==> config.mk <==
export PLATFORM = asap7
export DESIGN_NAME = alu_issue_flat
export DESIGN_NICKNAME = d
export VERILOG_FILES = /design/src/rtl/alu_issue_if.sv /design/src/rtl/alu_issue.sv /design/src/flat_wrapper.sv
export SDC_FILE = /design/constraint.sdc
export NUM_CORES = 1
export LEC_CHECK = 0
export ABC_AREA = 1
export BUFFER_PORTS_ARGS = -buffer_cell BUFx2_ASAP7_75t_R
export CAP_MARGIN = 20
export CORE_UTILIZATION = 55
export CORNER = TC
export DETAILED_ROUTE_END_ITERATION = 12
export MAX_ROUTING_LAYER = M5
export PLACE_DENSITY = 0.77
export SETUP_SLACK_MARGIN = 2.0
export SLEW_MARGIN = 25
export SYNTH_ARGS = -nofsm -noshare
export SYNTH_HDL_FRONTEND = slang
export SYNTH_SLANG_ARGS = --single-unit
==> constraint.sdc <==
# times in ps, capacitances in fF
create_clock -name clk -period 425 [get_ports clk]
set_clock_uncertainty 5 [all_clocks]
set_input_delay 127.5 -clock clk [delete_from_list [all_inputs] [get_ports clk]]
set_output_delay 127.5 -clock clk [all_outputs]
set_load 0.5 [all_outputs]
==> src/rtl/alu_issue_if.sv <==
// Handshake bundle between the ALU issue stage, its operand producer and the ALU consumer.
// The slave modport is the issue stage; the master modport is the producer/consumer side.
interface alu_issue_if #(
   parameter int DEPTH = 4,
   parameter int CW    = $clog2(DEPTH) + 1
);
   logic          in_valid;
   logic          in_ready;
   logic [2:0]    in_op;
   logic [31:0]   in_a;
   logic [31:0]   in_b;
   logic          out_valid;
   logic          out_ready;
   logic [31:0]   out_A;
   logic [31:0]   out_B;
   logic [2:0]    out_ALUOp;
   logic [CW-1:0] count;

   modport master (
      output in_valid, in_op, in_a, in_b, out_ready,
      input  in_ready, out_valid, out_A, out_B, out_ALUOp, count
   );

   modport slave (
      input  in_valid, in_op, in_a, in_b, out_ready,
      output in_ready, out_valid, out_A, out_B, out_ALUOp, count
   );
endinterface

==> src/rtl/alu_issue.sv <==
// ALU issue stage: DEPTH-entry command FIFO feeding a registered output stage wired to the ALU.
// Optional build macro ALU_SHAMT_MASK_EN clamps stored shift amounts (ops 4/5) to B[4:0].
module alu_issue #(
   parameter int DEPTH = 4,
   parameter int CW    = $clog2(DEPTH) + 1
) (
   input logic        clk,
   input logic        reset,
   alu_issue_if.slave bus
);
   localparam int            AW   = $clog2(DEPTH);
   localparam logic [AW:0]   FULL = (AW+1)'(DEPTH);

   typedef struct packed {
      logic [2:0]  op;
      logic [31:0] a;
      logic [31:0] b;
   } cmd_t;

   cmd_t          mem [DEPTH];
   logic [AW-1:0] wr_ptr_reg;
   logic [AW-1:0] rd_ptr_reg;
   logic [AW:0]   fifo_cnt_reg;
   logic          out_valid_reg;
   cmd_t          out_reg;
   logic [CW-1:0] count_reg;

   cmd_t in_cmd;
   logic push;
   logic pop;
   logic load;
   logic fifo_nonempty;
   logic from_fifo;
   logic bypass;
   logic fifo_wr;

   always_comb begin
      in_cmd.op = bus.in_op;
      in_cmd.a  = bus.in_a;
      in_cmd.b  = bus.in_b;
`ifdef ALU_SHAMT_MASK_EN
      if (bus.in_op == 3'd4 || bus.in_op == 3'd5) begin
         in_cmd.b = {27'b0, bus.in_b[4:0]};
      end
`else
`endif
   end

   // Readiness depends only on FIFO occupancy, never on out_ready.
   assign bus.in_ready  = reset && (fifo_cnt_reg < FULL);

   assign push          = bus.in_valid && bus.in_ready;
   assign pop           = out_valid_reg && bus.out_ready;
   assign load          = !out_valid_reg || pop;
   assign fifo_nonempty = (fifo_cnt_reg != '0);
   assign from_fifo     = load && fifo_nonempty;
   assign bypass        = load && !fifo_nonempty && push;
   assign fifo_wr       = push && !bypass;

   // Storage has no reset; the pointers alone define which entries are live.
   always_ff @(posedge clk) begin
      if (fifo_wr) begin
         mem[wr_ptr_reg] <= in_cmd;
      end
   end

   always_ff @(posedge clk or negedge reset) begin
      if (!reset) begin
         wr_ptr_reg    <= '0;
         rd_ptr_reg    <= '0;
         fifo_cnt_reg  <= '0;
         out_valid_reg <= 1'b0;
         out_reg       <= '0;
         count_reg     <= '0;
      end else begin
         if (fifo_wr) begin
            wr_ptr_reg <= wr_ptr_reg + AW'(1);
         end
         if (from_fifo) begin
            rd_ptr_reg <= rd_ptr_reg + AW'(1);
         end
         case ({fifo_wr, from_fifo})
            2'b10:   fifo_cnt_reg <= fifo_cnt_reg + (AW+1)'(1);
            2'b01:   fifo_cnt_reg <= fifo_cnt_reg - (AW+1)'(1);
            default: fifo_cnt_reg <= fifo_cnt_reg;
         endcase
         // Data registers hold their last value when the stage empties.
         if (load) begin
            out_valid_reg <= fifo_nonempty || push;
            if (from_fifo) begin
               out_reg <= mem[rd_ptr_reg];
            end else if (bypass) begin
               out_reg <= in_cmd;
            end
         end
         case ({push, pop})
            2'b10:   count_reg <= count_reg + CW'(1);
            2'b01:   count_reg <= count_reg - CW'(1);
            default: count_reg <= count_reg;
         endcase
      end
   end

   assign bus.out_valid = out_valid_reg;
   assign bus.out_A     = out_reg.a;
   assign bus.out_B     = out_reg.b;
   assign bus.out_ALUOp = out_reg.op;
   assign bus.count     = count_reg;
endmodule

==> src/flat_wrapper.sv <==
// flat-port wrapper written by rule: the top's interface ports become plain ports
module alu_issue_flat 
#(
   parameter int DEPTH = 4,
   parameter int CW    = $clog2(DEPTH) + 1
)
  (clk, reset, bus_in_valid, bus_in_op, bus_in_a, bus_in_b, bus_out_ready, bus_in_ready, bus_out_valid, bus_out_A, bus_out_B, bus_out_ALUOp, bus_count);
  alu_issue_if #(.DEPTH(DEPTH), .CW(CW)) bus_i ();
  input logic clk;
  input logic reset;
  input wire logic [$bits(bus_i.in_valid)-1:0] bus_in_valid;
  input wire logic [$bits(bus_i.in_op)-1:0] bus_in_op;
  input wire logic [$bits(bus_i.in_a)-1:0] bus_in_a;
  input wire logic [$bits(bus_i.in_b)-1:0] bus_in_b;
  input wire logic [$bits(bus_i.out_ready)-1:0] bus_out_ready;
  output wire logic [$bits(bus_i.in_ready)-1:0] bus_in_ready;
  output wire logic [$bits(bus_i.out_valid)-1:0] bus_out_valid;
  output wire logic [$bits(bus_i.out_A)-1:0] bus_out_A;
  output wire logic [$bits(bus_i.out_B)-1:0] bus_out_B;
  output wire logic [$bits(bus_i.out_ALUOp)-1:0] bus_out_ALUOp;
  output wire logic [$bits(bus_i.count)-1:0] bus_count;
  assign bus_i.in_valid = bus_in_valid;
  assign bus_i.in_op = bus_in_op;
  assign bus_i.in_a = bus_in_a;
  assign bus_i.in_b = bus_in_b;
  assign bus_i.out_ready = bus_out_ready;
  assign bus_in_ready = bus_i.in_ready;
  assign bus_out_valid = bus_i.out_valid;
  assign bus_out_A = bus_i.out_A;
  assign bus_out_B = bus_i.out_B;
  assign bus_out_ALUOp = bus_i.out_ALUOp;
  assign bus_count = bus_i.count;
  alu_issue #(.DEPTH(DEPTH), .CW(CW)) u_core (.clk(clk), .reset(reset), .bus(bus_i));
endmodule
==> impl_metrics.tcl, run 1 <==
set metrics [dict create \
    finish.utilization 0.5869 \
    final_cell_mix "414 x NAND2x1, 345 x INVx1, 339 x OAI21x1, 268 x DFFHQNx1, 204 x AND2x2" \
    synthCells 2400 \
    p_per_area_mw_per_mm2 18310 \
    drive_gt1_frac 0.2084 \
    track_usage 0.1450 \
    synth_seq_cells 346 \
    finalSetupViolCount 0 \
    grt_max_degree 135 \
    postCtsSetupBuffers 0 \
    die-width_microns 25.55 \
    drc 0 \
    ctsResizeCount 0 \
    wl_per_cell_microns 2.285 \
    grt_pass1_wl_microns 9468 \
    die_area_sq_um 652.5 \
    p_leak_nw 228.8 \
    firstDrtPassIters 4 \
    nets 2510 \
    ys_seq_area_frac 0.3533 \
    final_common_cell "NAND2x1" \
    required_ps 293 \
    n_fill_cell 2739 \
    io_pins 143 \
    cap_violations 0 \
    hold_start "u_core.mem[2][59]" \
    slew_headroom 0.3364 \
    peakVddDrop_uv 8587 \
    hp-class "reg -> reg" \
    setup_slack_ps 68.86 \
    cts.sinks 346 \
    largest_reg_flops 268 \
    end_kind "primary output" \
    maxSlewViolCount 0 \
    hold_viol 0 \
    initial_core_util 0.5590 \
    critPathLaunch "u_core.fifo_cnt_reg[2]" \
    dp_hpwl_microns 3541 \
    dp_slack_ps 25.13 \
    drt_wl_total_microns 5995 \
    tritoncts "done" \
    crit_slowest_cell "DFFASRHQNx1" \
    fmax_ghz 2.808 \
    critical_path_buf_inv_count 1 \
    cp-start-kind "flip-flop" \
    synthesis.area_sq_um 304.9 \
    grt_pass1_vias 18340 \
    cts_max_path_buffers 3 \
    ant_nets 0 \
    rsz0062_at_grt "no" \
    crit_path_cell_trace "AND2x2, BUFx2" \
    tns_ps 0 \
    rr_startpoint "u_core.fifo_cnt_reg[2]" \
    overflow 0 \
    root_buffer "BUFx8" \
    status "finished, final reports clean" \
    crit_path_max_fanout 4 \
    worstPathArrival_ps 224 \
    vias 19540 \
    area_growth_pct 4.982 \
    crit_type "reg -> out" \
    core_area_sq_um 545.4 \
    path_clk_slew_ps 18 \
    tightest_slew_ps 212.3 \
    fin_crit_sh 0.8380 \
    min_period_ps 356.1 \
    postCtsHoldBufs 0 \
    cts_htree_levels 1 \
    drt_iter0_drc 182 \
    ys.warnings.count 1 \
    clock_latency_ps 93 \
    yosysUniqueCellTypes 26 \
    via_per_inst 7.448 \
    cts_buffers 20 \
    io_buffers 142 \
    place_congestion 0.5850 \
    die_h_microns 25.55 \
    top_register "u_core.mem" \
    rows 86 \
    n_antenna_cell 0 \
    path_delay_family "flip-flops" \
    max_stage_delay_ps 80 \
    syn_avg_cell_area_sq_um 0.1271 \
]
==> worst paths after layout <==
check	end	slack, ps	depth (start not counted)
min in group asynchronous	u_core.bus.out_A[3]	62	2
worst max register to register	u_core.mem[3][20]	73	6
max in group asynchronous	u_core.bus.out_B[5]	295	2
worst min register to register	u_core.mem[2][59]	55	3
worst min-delay path	u_core.mem[2][59]	55	3
worst max-delay path	bus_in_ready	69	2
==> metal layers <==
metal | up-vias | track usage | wire length [microns]
M3 | 944 | 0.2373 | 3009
M6 | 0 | - | 0
M4 | 97 | 0.01696 | 552
M2 | 11010 | 0.2702 | 2334
M7 | - | - | 0
M1 | 7494 | - | -
M5 | 0 | 0.01356 | 97
==> report_power, final <==
part           total (mW)  switching (mW)  internal [mW]
clock network       0.754           0.342          0.412
logic                2.98            1.86           1.12
registers            2.13           0.291           1.84
total                5.86            2.49           3.37
==> worst min-delay path: cells and delay by family, from the launching register on <==
| kind | cells | cell delay, ps |
|---|---|---|
| simple gates | 1 | 7 |
| buf+inv | 1 | 10 |
| compound gates | 1 | 7 |
| flops | 1 | 50 |
==> stage by stage <==
stage                     instances  area (sq um)  hold slack, ps  power (mW)
after detailed placement       2586         310.7           55.80       5.128
after floorplan                2477         308.3           54.59       4.744
after global routing           2624         320.1           57.77       6.085
after global placement         2586         310.7           55.41       5.082
after CTS                      2622         319.2           56.01       5.861
final                          2624         320.1           55.29       5.861
==> layout make-up <==
cell class                 count  area (sq um)  share of cell area
sequential                   346         107.7              0.3365
tap                          172         5.016             0.01567
clock buffer                  34         8.427             0.02633
tie                           78         3.412             0.01066
multi-input combinational   1454         162.5              0.5077
inverter                     350         15.50             0.04841
clock inverter                 2        0.1458           0.0004555
timing repair buffer         188         17.36             0.05424
==> cell usage after synthesis <==
library cell,number,area [sq um]
BUFx4,1,0.1021
OAI21x1,339,39.54
NAND2x1,414,36.22
FAx1,1,0.2041
DFFASRHQNx1,78,29.57
BUFx12f,1,0.2624
DFFHQNx1,268,78.15
BUFx6f,6,0.8748
INVx1,348,15.22
BUFx3,15,1.312
AOI211x1,135,23.62
OA21x2,68,6.940
AND3x1,1,0.08748
NOR2x2,2,0.2916
AOI21x1,69,8.048
NAND2x2,1,0.1458
NAND3x1,135,21.65
TIEHIx1,1,0.04374
AO21x1,3,0.2624
AND2x2,204,17.85
OR3x1,1,0.08748
NOR2x1,74,6.474
BUFx2,220,16.04
XOR2x2,7,1.123
INVx2,2,0.1166
BUFx4f,6,0.6998
==> logic make-up (layout without fill, tap and decap cells) <==
| logic type | count (synthesis) | after routing | synth area share |
|---|---|---|---|
| buffers and inverters | 599 | 574 | 0.1136 |
| DFF | 346 | 346 | 0.3533 |
| other | 1 | 78 | 0.0001434 |
| AOI/OAI and AO/OA | 614 | 614 | 0.2571 |
| and+or+nand+nor | 832 | 832 | 0.2715 |
| adders and majority gates | 1 | 1 | 0.0006694 |
| xor gates and xnor gates | 7 | 7 | 0.003682 |
(Power assumes the default switching activity.)
==> run 2, diff against run 1 <==
clock period = 340 ps   (was 425 ps; I/O delays follow)
==> impl_metrics.tcl, run 2 (synthesized netlist as in run 1, its figures left out) <==
set metrics [dict create \
    wl_per_cell_microns 2.251 \
    power.total_mw 7.358 \
    postCtsHoldBufs 0 \
    r2r_cells 9 \
    critical_path_buf_inv_count 1 \
    p_clk_frac 0.125 \
    grtUsagem2 0.2710 \
    root_buffer "BUFx8" \
    slew_headroom 0.1824 \
    worstSetupPathDepth 2 \
    fmax_ghz 3.108 \
    rows 86 \
    cap_violations 0 \
    min_period_ps 321.8 \
    required_ps 233 \
    initial_core_util 0.5590 \
    crit_path_cell_trace "AND2x2, BUFx2" \
    tightest_slew_ps 261.6 \
    final_cell_mix "414 x NAND2x1, 345 x INVx1, 339 x OAI21x1, 268 x DFFHQNx1, 204 x AND2x2" \
    status "finished, final reports clean" \
    cts_max_path_buffers 3 \
    grt_busiest_layer "M2" \
    nets 2544 \
    cts_htree_levels 1 \
    die-width_microns 25.55 \
    firstDrtPassIters 4 \
    fin_cells 2658 \
    overflow 0 \
    grtUsagem4 0.01827 \
    peakVddDrop_uv 10370 \
    intPower_mw 4.221 \
    cp-start-kind "flip-flop" \
    cts_buffers 20 \
    drt_wl_total_microns 5984 \
    crit_path_max_fanout 3 \
    grt_max_degree 97 \
    vias 19550 \
    netSwitchingPower_mw 3.137 \
    n_antenna_cell 0 \
    worstPathArrival_ps 215 \
    p_leak_nw 236.5 \
    die_area_sq_um 652.5 \
    rsz0062_at_grt "no" \
    io_buffers 142 \
    tritoncts "done" \
    core_area_sq_um 545.4 \
    track_usage 0.1455 \
    crit_slowest_cell "DFFASRHQNx1" \
    dp.cells 2619 \
    swShare 0.4263 \
    path_clk_slew_ps 21 \
    top_register "u_core.mem" \
    die_h_microns 25.55 \
    hp-class "in -> reg" \
    crit_type "reg -> out" \
    maxSlewViolCount 0 \
    place_congestion 0.5817 \
    clock_latency_ps 93 \
    m3_usage 0.2366 \
    power_frac_comb 0.513 \
    area_growth_pct 6.249 \
    fin_crit_sh 0.9463 \
    final_common_cell "NAND2x1" \
    grt_pass1_vias 18490 \
    cts.sinks 346 \
    seqPwrFrac 0.362 \
    hold_depth 3 \
    max_stage_delay_ps 74 \
    finalSetupViolCount 0 \
    drt_iter0_drc 320 \
    drive_gt1_frac 0.2192 \
    p_per_area_mw_per_mm2 22710 \
    largest_reg_flops 268 \
    grt_pass1_wl_microns 9529 \
    ctsResizeCount 0 \
    ant_nets 0 \
    via_per_inst 7.354 \
    end_kind "primary output" \
    path_delay_family "flip-flops" \
    io_pins 143 \
    dp_hpwl_microns 3760 \
    hold_viol 0 \
    drc 0 \
]
## run 2: cell types whose count changed in the layout (fill, tap and decap cells not counted)
cell | previous run | this run
BUFx10 | 7 | 10
BUFx2 | 145 | 144
BUFx24 | 5 | 4
BUFx3 | 19 | 33
BUFx4f | 2 | 3
BUFx6f | 21 | 37
BUFx8 | 5 | 4
INVx3 | 3 | 4
INVx4 | 2 | 3
INVx5 | 1 | 2
## run 2: path summary, 6_finish.rpt
kind                       slack, ps                    from              endpoint
hold reg to reg                   55       u_core.mem[0][44]     u_core.mem[0][44]
setup / recovery                  18  u_core.fifo_cnt_reg[2]          bus_in_ready
hold / removal                    35            bus_in_b[10]     u_core.mem[1][10]
min in group asynchronous         52                   reset   u_core.bus.out_A[1]
max in group asynchronous        222                   reset  u_core.bus.out_A[24]
setup reg to reg                  26    u_core.bus.out_valid     u_core.mem[3][24]
## run 2: worst reg2reg max path, stage by stage, from the launching register on
cell and delay [ps]:
DFFASRHQNx1 68, BUFx3 28, NOR2x2 12, INVx2 10, AOI21x1 35, INVx5 24, NOR2x1 27, BUFx6f 41
NAND2x1 31, NAND2x1 14
## run 2: area by class of cell
type                            count  area (sq um)
Clock buffer                       31         7.888
Clock inverter                      5        0.4082
Fill cell                        2815         221.5
Inverter                          350         15.50
Multi-Input combinational cell   1454         162.5
Sequential cell                   346         107.7
Tap cell                          172         5.016
Tie cell                           78         3.412
Timing Repair Buffer              222         21.51
## run 2: power groups by stage
stage	registers (mW)	clock network [mW]	logic, mW
final	2.66	0.922	3.77
after floorplan	2.65	0	3.28
after global routing	2.70	0.958	3.98
after CTS	2.67	0.924	3.79
after detailed placement	2.71	0	3.78
after global placement	2.70	0	3.73
## run 2: metal layers
layer / wire (microns) / part of all wire / vias to the layer above
M7: 0 / 0 / -
M6: 0 / 0 / 0
M5: 103 / 0.017 / 0
M4: 561 / 0.094 / 106
M3: 3012 / 0.50 / 947
M2: 2305 / 0.39 / 10930
M1: - / - / 7562
## run 2: stage by stage
stage	utilization	hold WS (ps)	setup slack, ps	cell area (sq um)	setup TNS (ps)
floorplan	-	54.59	22.94	308.3	0
global placement	0.5783	55.41	-6.381	315.4	-97.07
detailed placement	0.5783	55.80	-6.656	315.4	-227.5
CTS	0.5935	33.35	4.488	323.7	0
global route	0.5940	31.90	8.694	324.0	0
finish	0.5940	34.73	18.25	324.0	0
## run 2: repair_timing
item | CTS | global route
setup endpoints to repair | 0 | 2
hold endpoints to repair | 0 | 0
setup buffers | 0 | 3
==> run 3, diff against run 2 <==
ABC_AREA = 0   (was 1)
PLACE_DENSITY = 0.81   (was 0.77)
==> impl_metrics.tcl, run 3 <==
set metrics [dict create \
    status "finished, final reports clean" \
    drc 0 \
    cap_violations 0 \
    final_cell_mix "406 x NAND2x1, 336 x OA21x2, 268 x DFFHQNx1, 209 x INVx1, 159 x BUFx2" \
    die_area_sq_um 531.3 \
    via_per_inst 7.471 \
    multi_input_area_sq_um 111.5 \
    drt_wl_total_microns 4733 \
    io_buffers 142 \
    synth_seq_cells 346 \
    area_growth_pct 9.493 \
    n_antenna_cell 0 \
    cts_buffers 41 \
    clock_latency_ps 103 \
    timing.rr.end "u_core.bus.out_B[7]" \
    synth_largest_area_cell "DFFHQNx1" \
    tritoncts "done" \
    cts_htree_levels 2 \
    setup_slack_ps 12.27 \
    r2r_slack_ps 23 \
    ys_seq_area_frac 0.4419 \
    ys.warnings.count 1 \
    cts_max_path_buffers 3 \
    required_ps 233 \
    tightest_slew_ps 186.4 \
    overflow 0 \
    initial_core_util 0.5581 \
    p_leak_nw 213.8 \
    regArea_sq_um 107.7 \
    die_h_microns 23.05 \
    path_clk_slew_ps 16 \
    slew_headroom 0.4174 \
    worstPathArrival_ps 221 \
    io_pins 143 \
    synth_commonest_cells "406 x NAND2x1, 336 x OA21x2, 268 x DFFHQNx1" \
    grt_pass1_wl_microns 7470 \
    n_fill_cell 2149 \
    peakVddDrop_uv 8485 \
    vias 16440 \
    root_buffer "BUFx4" \
    end_kind "primary output" \
    track_usage 0.1380 \
    drt_iter0_drc 402 \
    grtUsagem4 0.02253 \
    grt_busiest_layer "M2" \
    cts.sinks 346 \
    fmax_ghz 3.051 \
    grt_pass1_vias 15060 \
    yosysUniqueCellTypes 26 \
    p_per_area_mw_per_mm2 25580 \
    dp_hpwl_microns 3129 \
    fin_crit_sh 0.9639 \
    crit_type "in -> out" \
    holdWs_ps 20.77 \
    nets 2088 \
    wl_per_cell_microns 2.150 \
    synth.top_cell.area_share 0.3206 \
    drive_gt1_frac 0.3806 \
    m3_usage 0.2143 \
    rows 77 \
    tns_ps 0 \
    ant_nets 0 \
    synth_most_common_cell "NAND2x1" \
    die-width_microns 23.05 \
    crit_path_max_fanout 19 \
    synth_area_leaders "DFFHQNx1 32%, NAND2x1 15%, OA21x2 14%" \
    synthCells 1819 \
    core_area_sq_um 436.7 \
    dp_slack_ps -3.051 \
    finalSetupViolCount 0 \
    firstDrtPassIters 4 \
    r2r_cells 6 \
    min_period_ps 327.7 \
    syn_avg_cell_area_sq_um 0.1340 \
    rr_startpoint "u_core.fifo_cnt_reg[2]" \
    grtUsagem2 0.2528 \
    maxSlewViolCount 0 \
    hold_viol 0 \
    hp-class "in -> async" \
    synth_top_flop_cell "DFFHQNx1" \
    top_register "u_core.mem" \
    async_flop_share 0.2254 \
    largest_reg_flops 268 \
    synthesis.area_sq_um 243.7 \
    grt_max_degree 81 \
    rsz0062_at_grt "no" \
    cp-start-kind "input port" \
    place_congestion 0.5727 \
    final_common_cell "NAND2x1" \
]
run 3: cell types whose count changed after synthesis, sizes merged, moves of 133 or more:
cell    previous run  this run
INV              350       211
AOI211           135         0
NAND3            135         2
OA21              68       336
OAI21            339         2
AND2             204         2
AO21               3       138
run 3: worst max-delay path by stage:
stage                                     from             endpoint  slack [ps]  depth (start not counted)
after floorplan                   bus_in_valid  u_core.bus.count[2]          20                          7
after global placement                   reset         bus_in_ready          -3                          4
after detailed placement                 reset  u_core.bus.count[2]          -3                          7
after CTS                 u_core.bus.out_valid        bus_out_valid           5                          3
after global routing       u_core.bus.count[0]         bus_count[0]           3                          2
final                                    reset         bus_in_ready          12                          4
run 3: stage by stage:
stage                     cell area (sq um)  power, mW    util  cells
final                                 266.9      6.827  0.6111   2201
after detailed placement              256.0      5.852  0.5863   2124
after CTS                             266.8      6.831  0.6109   2200
after floorplan                       247.1      5.467       -   1896
after global placement                256.0      5.803  0.5863   2124
after global routing                  266.9      7.054  0.6111   2201
run 3: layer usage:
layer | routed length (microns) | vias up
M4 | 457 | 154
M2 | 1822 | 8999
M7 | 0 | -
M6 | 0 | 0
M5 | 152 | 0
M1 | - | 6355
M3 | 2300 | 936
run 3: area by class of cell:
cell class / count / area share
Clock buffer: 72 / 0.03890
Clock inverter: 2 / 0.0005463
Inverter: 211 / 0.03469
Multi-Input combinational cell: 1117 / 0.4177
Sequential cell: 346 / 0.4036
Tap cell: 154 / 0.01683
Tie cell: 78 / 0.01278
Timing Repair Buffer: 221 / 0.07495
run 3: repair_timing:
| action | 4_1_cts | 5_1_grt |
|---|---|---|
| hold buffers | 1 | 0 |
| endpoints found under the setup margin | 2 | 2 |
| endpoints found under the hold margin | 2 | 0 |
| resized for setup | 2 | 1 |
| setup buffers | 1 | 1 |
run 3: power breakdown:
part | switching (mW) | total [mW] | internal, mW
logic | 1.33 | 3.13 | 1.79
clock network | 0.423 | 0.985 | 0.562
registers | 0.449 | 2.72 | 2.27
run 3: critical path: stages:
cell	delay, ps
BUFx3	24
BUFx6f	32
AND2x2	29
BUFx2	18
run 3: kinds of logic (layout without fill, tap and decap cells):
family,after synthesis,in the layout,share of synthesized area
AO/OA/AOI/OAI,617,617,0.2748
AND/OR/NAND/NOR,493,493,0.1778
buffers and inverters,355,506,0.1006
flip-flops,346,346,0.4419
XOR/XNOR,6,6,0.003948
adder cells (fa/ha/maj),1,1,0.0008374
other,1,78,0.0001794
